$ cat config.mk
export PLATFORM = ihp-sg13g2
export DESIGN_NAME = spi_frame_tx
export DESIGN_NICKNAME = d
export VERILOG_FILES = /design/src/rtl/spi_pkg.sv /design/src/rtl/spi_clk_gen.sv /design/src/rtl/spi_frame_tx.sv
export SDC_FILE = /design/constraint.sdc
export NUM_CORES = 1
export LEC_CHECK = 0
export ABC_AREA = 1
export BUFFER_PORTS_ARGS = -buffer_cell sg13g2_buf_2
export CAP_MARGIN = 15
export CORE_MARGIN = 35
export CORE_UTILIZATION = 50
export CTS_CLUSTER_DIAMETER = 120
export CTS_CLUSTER_SIZE = 8
export DETAILED_ROUTE_END_ITERATION = 7
export PLACE_DENSITY = 0.72
export RECOVER_POWER = 50
export SKIP_LAST_GASP = 1
export SLEW_MARGIN = 20
export SYNTH_ARGS = -nofsm -noshare
export SYNTH_HDL_FRONTEND = slang
export SYNTH_SLANG_ARGS = --single-unit
$ cat constraint.sdc
create_clock -name CLK_40 -period 1.3 [get_ports CLK_40]
set_input_delay 0.195 -clock CLK_40 [delete_from_list [all_inputs] [get_ports CLK_40]]
set_output_delay 0.195 -clock CLK_40 [all_outputs]
set_load 0.05 [all_outputs]
$ cat src/rtl/spi_pkg.sv
// Shared SPI definitions: transmitter state encoding, default timing constants,
// and the clock polarity / bit order that the receive path also assumes.
package spi_pkg;

  typedef enum logic [1:0] {
    IDLE     = 2'd0,
    PREAMBLE = 2'd1,
    SHIFT    = 2'd2
  } tx_state_t;

  localparam int   DEF_DIV_HALF      = 20;
  localparam int   DEF_PREAMBLE_BITS = 32;
  localparam logic SPI_CPOL          = 1'b0;
  localparam logic SPI_MSB_FIRST     = 1'b1;

endpackage

$ cat src/rtl/spi_clk_gen.sv
// SPI_clk generator: half-period counter plus phase bit, with one-cycle strobes
// asserted in the cycle before SPI_clk rises or falls. Held at idle while en is low.
module spi_clk_gen
  import spi_pkg::*;
#(
  parameter int DIV_HALF = DEF_DIV_HALF
) (
  input  logic clk,
  input  logic rst,
  input  logic en,
  output logic spi_clk,
  output logic rise_tick,
  output logic fall_tick
);

  localparam int HW = $clog2(DIV_HALF) + 1;

  logic [HW-1:0] hcnt;
  logic          phase;
  logic          half_end;

  assign half_end  = en && (hcnt == HW'(DIV_HALF - 1));
  assign rise_tick = half_end && !phase;
  assign fall_tick = half_end && phase;
  assign spi_clk   = phase ^ SPI_CPOL;

  always_ff @(posedge clk or posedge rst) begin
    if (rst) begin
      hcnt  <= '0;
      phase <= 1'b0;
    end else if (!en) begin
      hcnt  <= '0;
      phase <= 1'b0;
    end else if (half_end) begin
      hcnt  <= '0;
      phase <= ~phase;
    end else begin
      hcnt <= hcnt + HW'(1);
    end
  end

endmodule

$ cat src/rtl/spi_frame_tx.sv
// SPI frame transmitter: valid/ready words shifted out MSB-first, launched on SPI_clk falls.
// Define SPI_TX_CAL_PREAMBLE_EN to build in the calibration preamble (PREAMBLE state, cal_busy).
module spi_frame_tx
  import spi_pkg::*;
#(
  parameter int DWIDTH        = 8,
  parameter int DIV_HALF      = DEF_DIV_HALF,
  parameter int PREAMBLE_BITS = DEF_PREAMBLE_BITS
) (
  input  logic              CLK_40,
  input  logic              reset,
  input  logic [DWIDTH-1:0] tx_data,
  input  logic              tx_valid,
  output logic              tx_ready,
  input  logic              cal_start,
  output logic              cal_busy,
  output logic              SPI_clk,
  output logic              SPI_mosi,
  output logic              SPI_cs_n,
  output logic              frame_done
);

  localparam int BW = $clog2(DWIDTH) + 1;

  tx_state_t         state, state_nxt;
  logic [DWIDTH-1:0] hold, shreg;
  logic              hold_valid;
  logic [BW-1:0]     bcnt;
  logic              clk_en, fall_tick, unused_rise_tick;
  logic              load, advance, finish;
  logic              cal_req, start_pre, pre_step;

  // Handshake: a word transfers on any posedge where tx_valid && tx_ready.
  // tx_ready depends only on hold_valid, never on tx_valid.
  assign tx_ready = !hold_valid;
  assign clk_en   = (state != IDLE);

  function automatic logic first_bit(input logic [DWIDTH-1:0] w);
    return SPI_MSB_FIRST ? w[DWIDTH-1] : w[0];
  endfunction

  function automatic logic [DWIDTH-1:0] drop_bit(input logic [DWIDTH-1:0] w);
    return SPI_MSB_FIRST ? (w << 1) : (w >> 1);
  endfunction

  spi_clk_gen #(.DIV_HALF(DIV_HALF)) u_clk_gen (
    .clk       (CLK_40),
    .rst       (reset),
    .en        (clk_en),
    .spi_clk   (SPI_clk),
    .rise_tick (unused_rise_tick),
    .fall_tick (fall_tick)
  );

`ifdef SPI_TX_CAL_PREAMBLE_EN
  localparam int PW = $clog2(PREAMBLE_BITS) + 1;
  logic [PW-1:0] pcnt;
  logic          pre_last;

  assign cal_req  = cal_start;
  assign pre_last = (pcnt == '0);
  assign cal_busy = (state == PREAMBLE);

  always_ff @(posedge CLK_40 or posedge reset) begin
    if (reset) begin
      pcnt <= '0;
    end else if (start_pre) begin
      pcnt <= PW'(PREAMBLE_BITS - 1);
    end else if (pre_step) begin
      pcnt <= pcnt - PW'(1);
    end
  end
`else
  logic unused_cal;
  assign unused_cal = cal_start ^ PREAMBLE_BITS[0];
  assign cal_req    = 1'b0;
  assign cal_busy   = 1'b0;
`endif

  always_ff @(posedge CLK_40 or posedge reset) begin
    if (reset) state <= IDLE;
    else       state <= state_nxt;
  end

  // Word and preamble boundaries both fall on an SPI_clk falling edge, so a
  // queued word reloads on that same edge and the stream stays gap-free.
  always_comb begin
    state_nxt = state;
    load      = 1'b0;
    advance   = 1'b0;
    finish    = 1'b0;
    start_pre = 1'b0;
    pre_step  = 1'b0;
    case (state)
      IDLE: begin
        if (cal_req) begin
          state_nxt = PREAMBLE;
          start_pre = 1'b1;
        end else if (hold_valid) begin
          state_nxt = SHIFT;
          load      = 1'b1;
        end
      end
      SHIFT: begin
        if (fall_tick) begin
          if (bcnt != '0) begin
            advance = 1'b1;
          end else if (hold_valid) begin
            load = 1'b1;
          end else begin
            state_nxt = IDLE;
            finish    = 1'b1;
          end
        end
      end
`ifdef SPI_TX_CAL_PREAMBLE_EN
      PREAMBLE: begin
        if (fall_tick) begin
          if (!pre_last) begin
            pre_step = 1'b1;
          end else if (hold_valid) begin
            state_nxt = SHIFT;
            load      = 1'b1;
          end else begin
            state_nxt = IDLE;
            finish    = 1'b1;
          end
        end
      end
`endif
      default: state_nxt = IDLE;
    endcase
  end

  always_ff @(posedge CLK_40 or posedge reset) begin
    if (reset) begin
      hold       <= '0;
      hold_valid <= 1'b0;
      shreg      <= '0;
      bcnt       <= '0;
      SPI_mosi   <= 1'b0;
      SPI_cs_n   <= 1'b1;
      frame_done <= 1'b0;
    end else begin
      frame_done <= finish;
      if (load) begin
        hold_valid <= 1'b0;
      end else if (tx_valid && !hold_valid) begin
        hold       <= tx_data;
        hold_valid <= 1'b1;
      end
      if (load) begin
        shreg    <= drop_bit(hold);
        SPI_mosi <= first_bit(hold);
        bcnt     <= BW'(DWIDTH - 1);
        SPI_cs_n <= 1'b0;
      end else if (advance) begin
        shreg    <= drop_bit(shreg);
        SPI_mosi <= first_bit(shreg);
        bcnt     <= bcnt - BW'(1);
      end else if (finish) begin
        SPI_mosi <= 1'b0;
        SPI_cs_n <= 1'b1;
      end else if (start_pre) begin
        SPI_mosi <= 1'b1;
        SPI_cs_n <= 1'b0;
      end else if (pre_step) begin
        SPI_mosi <= ~SPI_mosi;
      end
    end
  end

endmodule

$ cat ihp-sg13g2_excerpts/config.mk
# Excerpt of ihp-sg13g2/config.mk
# The design's config.mk overrides what is set with ?=.
export DONT_USE_CELLS += \
sg13g2_lgcp_1 \
sg13g2_sighold \
sg13g2_slgcp_1 \
sg13g2_dfrbp_2
export IO_PLACER_V ?= Metal2
export IO_PLACER_H ?= Metal3
export MIN_ROUTING_LAYER    ?= Metal2
export MAX_ROUTING_LAYER    ?= Metal5
$ cat ihp-sg13g2_excerpts/tech.lef
# Excerpt of ihp-sg13g2/lef/sg13g2_tech.lef
LAYER Metal1
  TYPE ROUTING ;
  DIRECTION HORIZONTAL ;
  PITCH 0.42 ;
  WIDTH 0.16 ;
END Metal1
LAYER Metal2
  TYPE ROUTING ;
  DIRECTION VERTICAL ;
  PITCH 0.48 ;
  WIDTH 0.20 ;
END Metal2
LAYER Metal3
  TYPE ROUTING ;
  DIRECTION HORIZONTAL ;
  PITCH 0.42 ;
  WIDTH 0.20 ;
END Metal3
LAYER Metal4
  TYPE ROUTING ;
  DIRECTION VERTICAL ;
  PITCH 0.48 ;
  WIDTH 0.20 ;
END Metal4
LAYER Metal5
  TYPE ROUTING ;
  DIRECTION HORIZONTAL ;
  PITCH 0.42 ;
  WIDTH 0.20 ;
END Metal5
# Excerpt of ihp-sg13g2/lef/sg13g2_stdcell.lef
SITE CoreSite
  CLASS CORE ;
  SIZE 0.48 BY 3.78 ;
END CoreSite
$ cat ihp-sg13g2_excerpts/setRC.tcl
# Excerpt of ihp-sg13g2/setRC.tcl
# kohm/um and pF/um, for estimates until the routed wires are extracted.
set_layer_rc -layer Metal2 -resistance 2.53519E-03 -capacitance 1.69121E-04
set_layer_rc -layer Metal3 -resistance 1.54329E-03 -capacitance 1.82832E-04
set_layer_rc -layer Metal4 -resistance 6.31424E-04 -capacitance 1.66454E-04
set_layer_rc -layer Metal5 -resistance 6.84051E-04 -capacitance 8.57431E-05
set_wire_rc -signal -resistance 2.07259E-03 -capacitance 1.73072E-04
set_wire_rc -clock -resistance 2.48603E-03 -capacitance 1.44812E-04
$ cat ihp-sg13g2_excerpts/cells.lib
/* An excerpt, not the whole library; the values are those that the flow read. Cells: for some kinds
   of gate, the type with the most total area after synthesis (run 1). Some cells of the worst setup
   path after layout (run 1) are included. Delay tables are given for some arcs of that path.
   Further tables are examples, with their first few index points only. Everything else is left out.
   */
/* ihp-sg13g2/lib/sg13g2_stdcell_typ_1p20V_25C.lib */
library (sg13g2_stdcell_typ_1p20V_25C) {
  delay_model : table_lookup;
  capacitive_load_unit (1,pf);
  leakage_power_unit : "1pW";
  time_unit : "1ns";
  voltage_unit : "1V";
  nom_temperature : 25;
  nom_voltage : 1.2;
  operating_conditions (sg13g2_stdcell_typ_1p20V_25C) {
    process : 1;
    temperature : 25;
    voltage : 1.2;
  }
  power_lut_template (POWER_7x7ds1) {
    variable_1 : input_transition_time;
    variable_2 : total_output_net_capacitance;
  }
  lu_table_template (TIMING_DELAY_7x7ds1) {
    variable_1 : input_net_transition;
    variable_2 : total_output_net_capacitance;
  }
  power_lut_template (passive_POWER_7x1ds1) {
    variable_1 : input_transition_time;
  }
  cell (sg13g2_a21oi_1) {
    area : 9.072;
    cell_leakage_power : 114.477;
    pin (Y) {
      direction : "output";
      function : "!((A1*A2)+B1)";
    }
    pin (A1) {
      direction : "input";
      capacitance : 0.00301392;
    }
    pin (A2) {
      direction : "input";
      capacitance : 0.00304949;
    }
    pin (B1) {
      direction : "input";
      capacitance : 0.00287829;
    }
  }
  cell (sg13g2_buf_1) {
    area : 7.2576;
    pin (X) {
      direction : "output";
      function : "A";
      timing () {
        related_pin : "A";
        timing_sense : positive_unate;
        timing_type : combinational;
        cell_fall (TIMING_DELAY_7x7ds1) {
          index_1 ("0.0186, 0.0966, 0.174, 0.3294, 0.6408, 1.263, 2.5074");
          index_2 ("0.001, 0.0234, 0.039, 0.0648, 0.108, 0.18, 0.3");
          values ( \
            "0.0526983, 0.107891, 0.142774, 0.200168, 0.296146, 0.455843, 0.722237", \
            "0.0854813, 0.142136, 0.177085, 0.234525, 0.330515, 0.491617, 0.756459", \
            "0.105421, 0.163464, 0.198522, 0.256115, 0.352066, 0.511884, 0.778005", \
            "0.132725, 0.194589, 0.229552, 0.287209, 0.383192, 0.54323, 0.809102", \
            "0.16867, 0.237272, 0.27227, 0.32979, 0.425438, 0.585066, 0.851331", \
            "0.212305, 0.292907, 0.329177, 0.387075, 0.482603, 0.641712, 0.908017", \
            "0.262584, 0.362418, 0.402889, 0.463657, 0.559591, 0.719389, 0.985341" \
          );
        }
      }
    }
    pin (A) {
      direction : "input";
      capacitance : 0.00226339;
    }
  }
  cell (sg13g2_dfrbpq_1) {
    area : 48.9888;
    cell_leakage_power : 510.516;
    pin (Q) {
      direction : "output";
      function : "IQ";
    }
    pin (CLK) {
      direction : "input";
      capacitance : 0.00276968;
      internal_power () {
        rise_power (passive_POWER_7x1ds1) {
          index_1 ("0.0186, 0.0966, 0.174");
          values ( \
            "0.0110468, 0.0106605, 0.0106869" \
          );
        }
      }
    }
    pin (D) {
      direction : "input";
      capacitance : 0.00141962;
    }
    pin (RESET_B) {
      direction : "input";
      capacitance : 0.00508666;
    }
    ff (IQ,IQN) {
      clear : "RESET_B'";
      clocked_on : "CLK";
      next_state : "D";
    }
  }
  cell (sg13g2_inv_1) {
    area : 5.4432;
    cell_leakage_power : 63.0032;
    pin (Y) {
      direction : "output";
      function : "!(A)";
    }
    pin (A) {
      direction : "input";
      capacitance : 0.00286745;
    }
  }
  cell (sg13g2_nand2_1) {
    area : 7.2576;
    cell_leakage_power : 81.2456;
    pin (Y) {
      direction : "output";
      function : "!(A*B)";
      internal_power () {
        related_pin : "B";
        rise_power (POWER_7x7ds1) {
          index_1 ("0.0186, 0.0966, 0.174");
          index_2 ("0.001, 0.0234, 0.039");
          values ( \
            "0.00191815, 0.00206323, 0.00203896", \
            "0.00176814, 0.00192937, 0.00193448", \
            "0.00188254, 0.00186873, 0.00190522" \
          );
        }
      }
    }
    pin (A) {
      direction : "input";
      capacitance : 0.00288593;
    }
    pin (B) {
      direction : "input";
      capacitance : 0.00297812;
    }
  }
  cell (sg13g2_nand3_1) {
    area : 9.072;
    pin (Y) {
      direction : "output";
      function : "!(A*B*C)";
      timing () {
        related_pin : "C";
        timing_sense : negative_unate;
        timing_type : combinational;
        cell_fall (TIMING_DELAY_7x7ds1) {
          index_1 ("0.0186, 0.0966, 0.174, 0.3294, 0.6408, 1.263, 2.5074");
          index_2 ("0.001, 0.0234, 0.039, 0.0648, 0.108, 0.18, 0.3");
          values ( \
            "0.0571511, 0.192513, 0.285443, 0.439264, 0.696317, 1.12471, 1.839", \
            "0.0828929, 0.223763, 0.317191, 0.471129, 0.728545, 1.15743, 1.87152", \
            "0.099889, 0.250183, 0.344842, 0.499122, 0.756678, 1.18554, 1.8998", \
            "0.123249, 0.295429, 0.395541, 0.55316, 0.811579, 1.24064, 1.95658", \
            "0.153729, 0.37037, 0.482429, 0.65214, 0.919915, 1.35218, 2.06685", \
            "0.191117, 0.4857, 0.621321, 0.817591, 1.11162, 1.56554, 2.29138", \
            "0.248953, 0.650458, 0.832689, 1.07665, 1.42319, 1.93123, 2.70611" \
          );
        }
      }
    }
    pin (A) {
      direction : "input";
      capacitance : 0.00287977;
    }
    pin (B) {
      direction : "input";
      capacitance : 0.00300949;
    }
    pin (C) {
      direction : "input";
      capacitance : 0.00297917;
    }
  }
  cell (sg13g2_nor2_1) {
    area : 7.2576;
    cell_leakage_power : 82.9235;
    pin (Y) {
      direction : "output";
      function : "!(A+B)";
      timing () {
        related_pin : "B";
        timing_sense : negative_unate;
        timing_type : combinational;
        cell_rise (TIMING_DELAY_7x7ds1) {
          index_1 ("0.0186, 0.0966, 0.174, 0.3294, 0.6408, 1.263, 2.5074");
          index_2 ("0.001, 0.0234, 0.039, 0.0648, 0.108, 0.18, 0.3");
          values ( \
            "0.0354437, 0.167884, 0.257977, 0.406183, 0.654438, 1.06774, 1.75696", \
            "0.0583183, 0.203188, 0.293381, 0.442158, 0.690831, 1.10461, 1.79402", \
            "0.0706742, 0.236449, 0.327929, 0.476635, 0.725244, 1.14, 1.82824", \
            "0.0875366, 0.294866, 0.395804, 0.54924, 0.798443, 1.21217, 1.90141", \
            "0.110238, 0.382659, 0.507416, 0.682432, 0.944948, 1.36212, 2.05097", \
            "0.139966, 0.503209, 0.664244, 0.885028, 1.19355, 1.64636, 2.34522", \
            "0.178398, 0.659607, 0.878351, 1.16965, 1.5666, 2.11326, 2.89652" \
          );
        }
      }
    }
    pin (A) {
      direction : "input";
      capacitance : 0.00304068;
    }
    pin (B) {
      direction : "input";
      capacitance : 0.00291906;
    }
  }
}
==> After elaboration in Yosys (flattened, before gate mapping) <==
Index checks and enable logic that the tools add are counted.
{ "word_totals": {"reg_bits": 33, "inputBits": 12, "output_inout_bits": 6, "wordCells": 68} }
{ "classes": {"n_addsub": 2, "n_eq_ne": 8, "mux": 32, "bitwise": 2, "n_reduce_logical": 14} }
{ "op_table": {"columns": ["cell", "n"], "rows": [
  ["two-way mux 1 bit", 20],
  ["two-way mux 8 bit", 2],
  ["two-way mux 6 bit", 2],
  ["!= test 2 bit, second input constant", 6],
  ["two-way mux 2 bit", 4],
  ["two-way mux 4 bit", 2],
  ["nonzero test 2 bit", 4],
  ["adder 6 x 1 -> 6 bit, second input constant", 1],
  ["== test 6 x 5 -> 1 bit, second input constant", 1],
  ["case mux 2 bit (2 select lines)", 1],
  ["AND reduction 2 bit", 2],
  ["AND reduction 4 bit", 1],
  ["nonzero test 4 bit", 1],
  ["subtractor 4 x 1 -> 4 bit, second input constant", 1],
  ["logical AND 1 bit", 3],
  ["nonzero test 3 bit", 1],
  ["== test 2 bit, second input constant", 1],
  ["zero test 2 bit", 1],
  ["NOT 1 bit", 2],
  ["case mux 1 bit (2 select lines)", 1],
  ["zero test 1 bit", 1]
]} }

==> Longest topological paths before layout <==
Gate-level depths: netlist (run 1).
{ "logic_depth": {"word_depth": 8, "depth_mapped": 11, "ltp_nobuf": 10} }

==> Hierarchy <==
From an unflattened synthesis (run 1), not the netlist that was laid out.
{ "hier_totals": {"cells_unflattened": 164, "hier_area_um2": 2674.4} }
{ "by_module_without_submodules": {"columns": ["mod", "instances", "cells_each", "area_each_um2", "seq_area_each_um2"], "rows": [
  ["spi_frame_tx", 1, 125, 2064.8, 1175.7],
  ["spi_clk_gen", 1, 39, 609.6, 342.9]
]} }

==> Least setup slack after synthesis (run 1) <==
Ideal clock, no wire load.
{ "synth_timing": {"kind": "register to register", "startpoint": "register state[1]", "endpoint": "register shreg[2]", "setup_ns": 0.119, "arrival_time_ns": 1.010, "t_required_ns": 1.181, "setup_slack_ns": 0.171, "stages_incl_launch_ff": 11, "n_path_buf": 1, "synth_period_minus_slack_ns": 1.129, "cell_sequence": "dfrbpq_1 > inv_4 > nor2_2 > nand2_2 > nor2_2 > nand3_1 > nand2_2 > nand2_2 > buf_4 > nand3_1 > nand2_1"} }
{ "synth_via": {"elab_chain_len": 6, "elab_cells_between_ends": 11, "classes_between": "1 x eq/ne; 5 x mux; 5 x reduce/logical"} }
{ "synth_lines": {"columns": ["item", "line_no", "rtl"], "rows": [
  ["start, declared", "spi_frame_tx.sv:25", "tx_state_t state, state_nxt;"],
  ["start signal, assigned", "spi_frame_tx.sv:82", "else state <= state_nxt;"],
  ["nonzero test 2 bit", "spi_frame_tx.sv:36", "assign clk_en = (state != IDLE);"],
  ["logical AND 1 bit", "spi_clk_gen.sv:22", "assign half_end = en && (hcnt == HW'(DIV_HALF - 1));"],
  ["logical AND 1 bit", "spi_clk_gen.sv:24", "assign fall_tick = half_end && phase;"],
  ["two-way mux 1 bit", "spi_frame_tx.sv:105", "if (fall_tick) begin"],
  ["case mux 1 bit (2 select lines) or two-way mux 1 bit (tied branches)", "spi_frame_tx.sv:94", "case (state)"],
  ["two-way mux 8 bit or nonzero test 2 bit (tied branches)", null, null],
  ["end signal, assigned", "spi_frame_tx.sv:153", "shreg <= drop_bit(hold);"],
  ["end signal, assigned", "spi_frame_tx.sv:158", "shreg <= drop_bit(shreg);"],
  ["end, declared", "spi_frame_tx.sv:26", "logic [DWIDTH-1:0] hold, shreg;"]
]} }
Several ways; a longest one is shown, not always the timed one.
A chain may end at the register's enable or synchronous reset.

==> Final worst setup path (run 1) <==
{ "layout_timing": {"startpoint": "register bcnt[0]", "endpoint": "register shreg[4]"} }
{ "layout_via": {"elab_chain_len": 5, "elab_cells_between_ends": 9, "classes_between": "7 x mux; 2 x reduce/logical"} }
{ "layout_lines": {"columns": ["item", "line_no", "rtl"], "rows": [
  ["start, declared", "spi_frame_tx.sv:28", "logic [BW-1:0] bcnt;"],
  ["start signal, assigned", "spi_frame_tx.sv:155", "bcnt <= BW'(DWIDTH - 1);"],
  ["start signal, assigned", "spi_frame_tx.sv:160", "bcnt <= bcnt - BW'(1);"],
  ["nonzero test 4 bit *", "spi_frame_tx.sv:106", "if (bcnt != '0) begin"],
  ["two-way mux 1 bit", "spi_frame_tx.sv:106", null],
  ["two-way mux 1 bit", "spi_frame_tx.sv:105", null],
  ["case mux 1 bit (2 select lines) or two-way mux 1 bit (tied branches)", "spi_frame_tx.sv:94", null],
  ["two-way mux 8 bit or nonzero test 2 bit (tied branches)", null, null]
]} }
Every way passes the cells marked *; elsewhere a longest branch is shown, timed or not.

==> Cells and area after synthesis (run 1), for the excerpt's cell types <==
{ "synth_cells_by_type": {"columns": ["cell_type", "n", "area_um2"], "rows": [
  ["dfrbpq_1", 31, 1518.7],
  ["nand2_1", 38, 275.8],
  ["nand3_1", 21, 190.5],
  ["nor2_1", 16, 116.1],
  ["a21oi_1", 8, 72.6],
  ["inv_1", 12, 65.3],
  ["buf_1", 2, 14.5],
  ["other types (13)", 31, 326.6],
  ["all cells", 159, 2580.1]
]} }

==> Worst setup path after layout (run 1), arc by arc <==
Loads are pin plus wire capacitance. Wire resistance can move a delay away from a plain table lookup.
{ "layout_path_start": {"kind": "register to register", "launch_clk_at_ns": 0.2134} }
{ "layout_arcs": {"columns": ["cell_type", "arc", "edges", "wire_delay_in_ns", "in_slew_ns", "fanout", "output_load_pF", "arc_delay_ns"], "rows": [
  ["dfrbpq_1", "CLK to Q", "rise to fall", 0.0000, 0.0367, 3, 0.0172, 0.2026],
  ["nor2_2", "A to Y", "fall to rise", 0.0002, 0.0607, 3, 0.0161, 0.0996],
  ["nand2_2", "A to Y", "rise to fall", 0.0001, 0.0845, 2, 0.0092, 0.0665],
  ["nor2_1", "B to Y", "fall to rise", 0.0001, 0.0491, 2, 0.0097, 0.0979],
  ["nand3_1", "C to Y", "rise to fall", 0.0000, 0.0988, 2, 0.0105, 0.1430],
  ["nand2_2", "A to Y", "fall to rise", 0.0001, 0.1129, 4, 0.0207, 0.0819],
  ["nand2_2", "A to Y", "rise to fall", 0.0001, 0.0663, 5, 0.0184, 0.0834],
  ["buf_1", "A to X", "fall to fall", 0.0002, 0.0710, 8, 0.0294, 0.1440],
  ["nand2_1", "A to Y", "fall to rise", 0.0004, 0.0969, 1, 0.0035, 0.0532],
  ["nand2_1", "A to Y", "rise to fall", 0.0000, 0.0399, 1, 0.0052, 0.0551],
  ["nand2_1", "A to Y", "fall to rise", 0.0000, 0.0440, 1, 0.0023, 0.0337]
]} }
{ "layout_path_end": {"arrival_time_ns": 1.2757, "t_required_ns": 1.3965, "setup_slack_ns": 0.1208} }

==> results of run 1 <==
-- final cells by class --
type / count / area, um2 / share of cell area (%)
Inverter: 17 / 116 / 3.98
Sequential cell: 31 / 1520 / 52.1
Tie cell: 1 / 7.26 / 0.249
Clock buffer: 9 / 131 / 4.48
Timing Repair Buffer: 30 / 247 / 8.46
Clock inverter: 1 / 5.44 / 0.187
Multi-Input combinational cell: 105 / 891 / 30.6
-- layer usage --
metal	vias to the layer above	GRT usage [%]	part of all wire, %
Metal1	606	-	-
Metal2	454	7.34	54
Metal3	10	4.90	45
Metal4	0	0	1.3
Metal5	-	0	0
-- Yosys cell counts --
master | count | area, um2
a21oi_1 | 8 | 72.6
buf_1 | 2 | 14.5
nor2_1 | 16 | 116
tielo | 1 | 7.26
inv_1 | 12 | 65.3
nand2_1 | 38 | 276
mux2_1 | 2 | 36.3
nand2_2 | 5 | 54.4
inv_2 | 1 | 7.26
buf_2 | 2 | 18.1
nor3_1 | 4 | 36.3
a21o_1 | 1 | 12.7
nand3_1 | 21 | 191
dfrbpq_1 | 31 | 1520
nand2b_1 | 1 | 9.07
o21ai_1 | 5 | 45.4
nor2_2 | 3 | 32.7
nor2b_1 | 1 | 9.07
inv_4 | 4 | 43.5
buf_4 | 1 | 14.5
-- flip-flops by register name, summed over array words and instances, names as in the netlist --
name / cells
hold: 8
frame_done: 1
hold_valid: 1
state: 1
u_clk_gen.spi_clk: 1
bcnt: 4
shreg: 7
SPI_mosi: 1
SPI_cs_n: 1
u_clk_gen.hcnt: 6
-- worst min-delay path by stage --
stage | to | depth (start not counted) | start | slack (ns)
after floorplan | u_clk_gen.hcnt[0]$_DFF_PP0_ | 1 | u_clk_gen.hcnt[0]$_DFF_PP0_ | 0.26
after global placement | u_clk_gen.hcnt[0]$_DFF_PP0_ | 1 | u_clk_gen.hcnt[0]$_DFF_PP0_ | 0.27
after detailed placement | u_clk_gen.hcnt[0]$_DFF_PP0_ | 1 | u_clk_gen.hcnt[0]$_DFF_PP0_ | 0.28
after CTS | hold[6]$_DFFE_PP0P_ | 3 | tx_data[6] | 0.15
after global routing | hold[1]$_DFFE_PP0P_ | 3 | tx_data[1] | 0.14
final | hold[6]$_DFFE_PP0P_ | 3 | tx_data[6] | 0.16
-- where the power goes --
part	internal (mW)	switching [mW]	total (mW)
registers	1.34	0.0166	1.36
clock network	0.255	0.214	0.469
logic	0.0404	0.0630	0.103
-- cells by family after synthesis --
group                  share of synthesized area [%]
buffers and inverters                           6.33
multiplexers                                    1.41
flip-flops                                      58.9
AND/OR/NAND/NOR                                 28.1
other                                          0.281
AO/OA/AOI/OAI                                   5.06
-- cell usage in the layout, fill, tap and decap left out --
cell type	Yosys	layout
mux2_1	2	2
buf_1	2	14
nand2b_1	1	1
nand2_1	38	38
nor2_2	3	3
inv_1	12	13
inv_4	4	4
nand3_1	21	21
inv_2	1	1
buf_2	2	16
tielo	1	1
buf_4	1	9
nand2_2	5	5
dfrbpq_1	31	31
nor2_1	16	16
a21oi_1	8	8
a21o_1	1	1
nor3_1	4	4
o21ai_1	5	5
nor2b_1	1	1
-- per-stage QoR --
step           hold WS [ns]  area [um2]
2_1_floorplan         0.257        2580
3_3_place_gp          0.267        2780
3_5_place_dp          0.278        2780
4_1_cts               0.150        2920
5_1_grt               0.144        2920
6_report              0.157        2920
-- worst min-delay path, stage by stage --
cell and delay, ns:
buf_2 0.05, nor2_1 0.03, a21oi_1 0.03
==> results list, run 1 <==
- Run status: finished, final reports clean
* Syn avg cell area: 16.2 um2
- Max stage delay on crit path: 0.20 ns
- In the routed design, unresolved DRC markers number 0.
- Max-cap violations in this run came to 0.
* Endpoints failing hold: 0
- Final cycle utilization of the critical path: 90.7%
- Post-DR vias/cell: 5.52
- At the worst endpoint, the required time is 1.40 ns.
* Distinct cells, synth: 20
- After clock tree synthesis, the repair step resized 0 gates.
- Counting cells, the worst reg-to-reg path comes to 10.
- At the pin with the least slew margin, the transition time is 0.229 ns.
- Max Buffers Root-to-Sink: 2
- Total vias in the final route: 1070
* Worst Hold Class: primary input to flop
- The analysis attributes to cell leakage a power of 135 nW.
- Buffers added on ports: 15
- Minimum setup slack in the final design: 0.121 ns
- The final max-slew violation count is 0.
- The critical path is of the flop to flop type.
- In this run, CTS created clock tree buffers numbering 9.
* Worst-path cell with the longest stage delay: dfrbpq_1
* Crit path from: bcnt[0]$_DFFE_PP0P_
* Post-synthesis sequential area ratio: 58.9%
* Metal3 wirelength from detailed routing: 1840 um
* Worst Skew: 0.00376 ns
- Power per unit of standard cell area: 661 nW/um2
- The critical path runs through a total of 10 cells.
- Worst-path fanout max: 8
- Iteration-0 DRC Markers: 57
* CP Capture Type: flop
- After detailed routing, the average wire length per cell comes to 21.1 um.
- Number of standard cells after synthesis: 159
* Detailed-routing wirelength on Metal2: 2200 um
- Starting utilization of the core area: 53.0%
- After the last flow step, the layout net total stands at 207.
* Global-route wire length before repair: 6630 um
* Hold Buf Count CTS: 0
- The clock period could shrink to 1.18 ns.
- The number of buffers and inverters on the critical path is 1.
* Worst-path clk slew: 0.04 ns
* Height of the chip: 142 um
* Maximum clock frequency: 848 MHz
- STA puts the critical path data arrival time at 1.28 ns.
- Setup TNS: 0 ns
* Clock latency at the later pin of the worst-skew pair: 0.21 ns
- Kind of start point of the critical path: flop
* DR pass1 iterations: 4
- Area inside the core boundary: 4870 um2
* Total routing resource utilization after global routing: 3.00%
* Critical Path Sink: shreg[4]$_DFFE_PP0P_
* Placer's final routability congestion estimate: 0.496
* Setup slack after placement: 0.137 ns
* Initial antenna violation count: 0
- Summed over all layers, the routed wires come to 4090 um.
- Overflow left after global routing: 0
- The die covers 20100 um2.
* Number of placement rows: 18
- Worst reg2reg path startpoint: bcnt[0]$_DFFE_PP0P_
- Grouping stages by cell kind, the critical path spends the most delay in simple AND/OR/NAND/NOR gates.
* Metal4 Routed Length: 55 um
* Post-synthesis register bit count: 31
- Slack of the worst reg-to-reg path: 0.12 ns
- The max-fanout violation count came to 0.
- The worst pin sits at a relative slew slack of 90.9%.
* Fill cells: 275
* Clock net sink count: 31
* Total Power: 1.93 mW
* Endpoint of the most critical register-to-register path: shreg[4]$_DFFE_PP0P_
- H-tree levels: 3
* Peak VDD IR: 7.70 mV
- Largest net degree at the start of global routing: 9
* Count of non-filler cells in the finished layout: 194
- Ports: 18
- Endpoints failing setup: 0
- Post-DRT Antenna Nets: 0
- Warning count from the yosys run: 1
- Number of global-route vias before repair: 1083
- Estimated wirelength of the detail-placed design: 3290 um
* Area of the mapped netlist: 2580 um2
- Post-synthesis net count: 171
- Die boundary width: 142 um
- The signal on the critical path passes through nor2_2 > nand2_2 > nor2_1 > nand3_1 > nand2_2 > nand2_2 > buf_1 > nand2_1 > nand2_1 > nand2_1.
- Clock tree from TritonCTS: done
* Number of placed instances, taps included: 184
- Postcts setup bufs: 0
* Synth-to-layout area growth: 13.0%
- Clock tree synthesis selected as its root buffer the cell buf_4.
* Ant. Diodes: 0
- Cells fill 59.9% of the core in the end.
- Setup repair after global routing left no endpoint under its margin.
- Well-tap cell count: 0
* Share of layout cells above drive strength 1: 19.6%
(Power assumes the default switching activity.)
==> inputs of run 2 (changes only) <==
ABC_AREA = default   (was 1)
TNS_END_PERCENT = 30   (was default)
==> run 2 against run 1 <==
Critical path depth is 5 lower. Via count is 9.4% lower. Critical path type unchanged. Sequential share of layout area is 0.16 points higher. Count of clock-buffer cells in the layout stayed put. Largest cell class unchanged.
==> results list, run 2 <==
- Run status: finished, final reports clean
- Setup violations remaining at the end of the flow were counted as 0.
- The path with the worst hold slack has its endpoint at hold[7]$_DFFE_PP0P_.
* Critical path's top delay family: simple AND/OR/NAND/NOR gates
- Max-fanout violation count: 0
- Depth of the worst register-to-register path: 5
- Post-synthesis sequential area ratio: 58.0%
- Max stage delay on crit path: 0.25 ns
* Metal4 Routed Length: 57 um
- The number of clock buffers added by TritonCTS is 9.
- In the synthesized netlist the dominant register cell turns out to be dfrbpq_1.
* H-tree levels: 3
- A synthesized cell averages 18.8 um2.
- Detailed placement ended at an HPWL of 2990 um.
* WL per Instance: 22.6 um
- Biggest regs: hold (8), shreg (7), u_clk_gen.hcnt (6)
* Worst Skew: 0.00331 ns
* Post-DR vias/cell: 5.70
* Worst Tran Pin Value: 0.302 ns
- Data on the critical path arrives at its endpoint at 1.25 ns.
- Post-synthesis register bit count: 31
- IR analysis of the VDD net gives a maximum drop of 7.12 mV.
- After synthesis the cells add up to 2620 um2.
* Number of nets in the layout: 183
* Height of the chip: 142 um
* Initial antenna violation count: 0
- The worst register-to-register path ends at shreg[2]$_DFFE_PP0P_.
- Measured against its own limit, the worst slew margin works out to 88.0%.
* Worst reg2reg path startpoint: u_clk_gen.hcnt[0]$_DFF_PP0_
* Hold Buf Count CTS: 0
- Endpoints failing hold: 0
* Total Power: 2.00 mW
- Summed over all layers, the routed wires come to 3830 um.
- For this run, the top clock speed supported by timing is 847 MHz.
- Hold Path Stages: 3
- The worst setup path is captured at a flop.
- Yosys top cell by area: dfrbpq_1
* Global-route wire length before repair: 6130 um
- The number of setup buffers added after CTS is 0.
- Well-tap cell count: 0
- Slack of the worst reg-to-reg path: 0.12 ns
- Post-synthesis net count: 151
- Worst-path clk slew: 0.04 ns
- On the critical path, the stage with the largest delay is an instance of and4_1.
* Warning count from the yosys run: 1
- Cell with the most instances after synthesis: dfrbpq_1
- The smallest clock period supported by the final layout is computed as 1.18 ns.
- CTS placed an instance of buf_4 at the clock tree root.
- Share of layout cells above drive strength 1: 15.9%
* DR pass1 iterations: 3
- The worst setup path is launched from a flop.
- Number of cells upsized or downsized after cts: 0
- Number of placement rows: 18
* Number of global-route vias before repair: 992
* Final cycle utilization of the critical path: 90.8%
* Placer's final routability congestion estimate: 0.483
- For this design, the sink count on the clock tree is 31.
- Total routing resource utilization after global routing: 2.81%
- Once the floorplan was initialized, standard cells occupied 53.5% of the core.
- Hold_sp: tx_data[7]
* Distinct cells, synth: 27
* Max FFs per register: 8
- Area of the die: 20300 um2
* Share of the synthesized area in the top cell type: 58.0%
- Number of standard cells after synthesis: 139
- The later pin in the worst-skew pair is clocked with a latency of 0.21 ns.
- In the layout the commonest cells are dfrbpq_1, inv_1, buf_2, buf_1, nor2_1.
- The die is 142 um wide.
- Max-cap violation count: 0
* Worst-path fanout max: 7
- The critical path goes through and2_2 > and4_1 > nand2b_1 > o21ai_1 > a221oi_1.
* Ant. Diodes: 0
- By area the synthesized netlist is led by dfrbpq_1, mux2_1, a221oi_1.
- The final max-slew violation count was 0.
- Entering global routing, the biggest net connects 9 pins.
* Detailed-routing wirelength on Metal2: 2160 um
- 18 I/O pins were placed.
- Most common cell after layout, fill and taps aside: dfrbpq_1
- Placed cell areas: 2770 um2
- The floorplan step defined a core boundary enclosing 4900 um2.
* Worst Hold Class: primary input to flop
- For this design the ratio of total power to cell area is 689 nW/um2.
* Area of all placed cells without fillers: 2910 um2
* Register bank with the most flops: hold
* Final standard cell utilization of the core: 59.3%
* Overflow left after global routing: 0
- Path length in cells of the critical path: 5
* RSZ-0062 raised after global routing: false
- For the worst setup path, the data required time is 1.37 ns.
- Total vias in the final route: 969
- Leakage power summed over all cells: 139 nW
- TritonCTS built the clock tree.
- Most frequent cells after synthesis: dfrbpq_1, inv_1, nor2_1, mux2_1, nand2_1
- Setup TNS: 0 ns
- Total buffers and inverters traversed by the critical path: 0
* Buffers added on ports: 15
- The critical path is of the flop to flop type.
- Iteration-0 DRC Markers: 34
- Max Buffers Root-to-Sink: 2
- Synth-to-layout area growth: 10.9%
- The routed design uses 1620 um of Metal3 wire.
- In the routed design, unresolved DRC markers number 0.
* Post-DRT Antenna Nets: 0
[run 2: cell types whose count changed in the layout (fill, tap and decap cells not counted), moves of 6 or more]
cell      before  now
mux2_1         2    9
and2_1         0    7
nand3_1       21    7
a221oi_1       0    6
nand2_1       38    9
[run 2: logic make-up after synthesis]
kind of cell / after synthesis / synth area share (%)
multiplexers: 9 / 6.23
flip-flops: 31 / 58.0
XOR/XNOR: 4 / 2.22
buffers and inverters: 23 / 7.13
AND/OR/NAND/NOR: 53 / 18.4
AO/OA/AOI/OAI: 18 / 7.76
other: 1 / 0.277
[run 2: worst min-delay path, delay by kind of cell]
kind / cells / cell delay [ns]
simple gates: 1 / 0.03
compound gates: 1 / 0.04
buf+inv: 1 / 0.06
[run 2: layout make-up]
type,instances,area (um2)
clock buffer,9,131
clock inverter,1,5.44
fill,259,1990
inverter,14,76.2
multi-input combinational,84,907
sequential,31,1520
tie,1,7.26
timing repair buffer,30,261
[run 2: metrics by stage]
step	std cells	worst slack, ns	hold slack [ns]
floorplan	139	0.135	0.247
global placement	160	0.166	0.257
detailed placement	160	0.127	0.266
CTS	170	0.111	0.131
global route	170	0.00476	0.143
finish	170	0.119	0.142
[run 2: how the worst max path moves through the flow]
stage / from / to
2_1_floorplan: u_clk_gen.spi_clk$_DFFE_PP0P_ / shreg[2]$_DFFE_PP0P_
3_3_place_gp: u_clk_gen.hcnt[0]$_DFF_PP0_ / shreg[5]$_DFFE_PP0P_
3_5_place_dp: u_clk_gen.hcnt[0]$_DFF_PP0_ / shreg[2]$_DFFE_PP0P_
4_1_cts: u_clk_gen.hcnt[0]$_DFF_PP0_ / shreg[2]$_DFFE_PP0P_
5_1_grt: u_clk_gen.hcnt[0]$_DFF_PP0_ / shreg[2]$_DFFE_PP0P_
6_report: u_clk_gen.hcnt[0]$_DFF_PP0_ / shreg[2]$_DFFE_PP0P_
[run 2: power by group]
group          switching [mW]  internal, mW  total (mW)
sequential             0.0320          1.40        1.43
combinational          0.0471        0.0648       0.112
clock                   0.205         0.254       0.460
[run 2: metal layers]
metal	share of wire, %	up-vias	GRT usage, %
Metal5	0	-	0
Metal2	56	407	6.93
Metal3	42	12	4.55
Metal1	-	550	-
Metal4	1.5	0	0
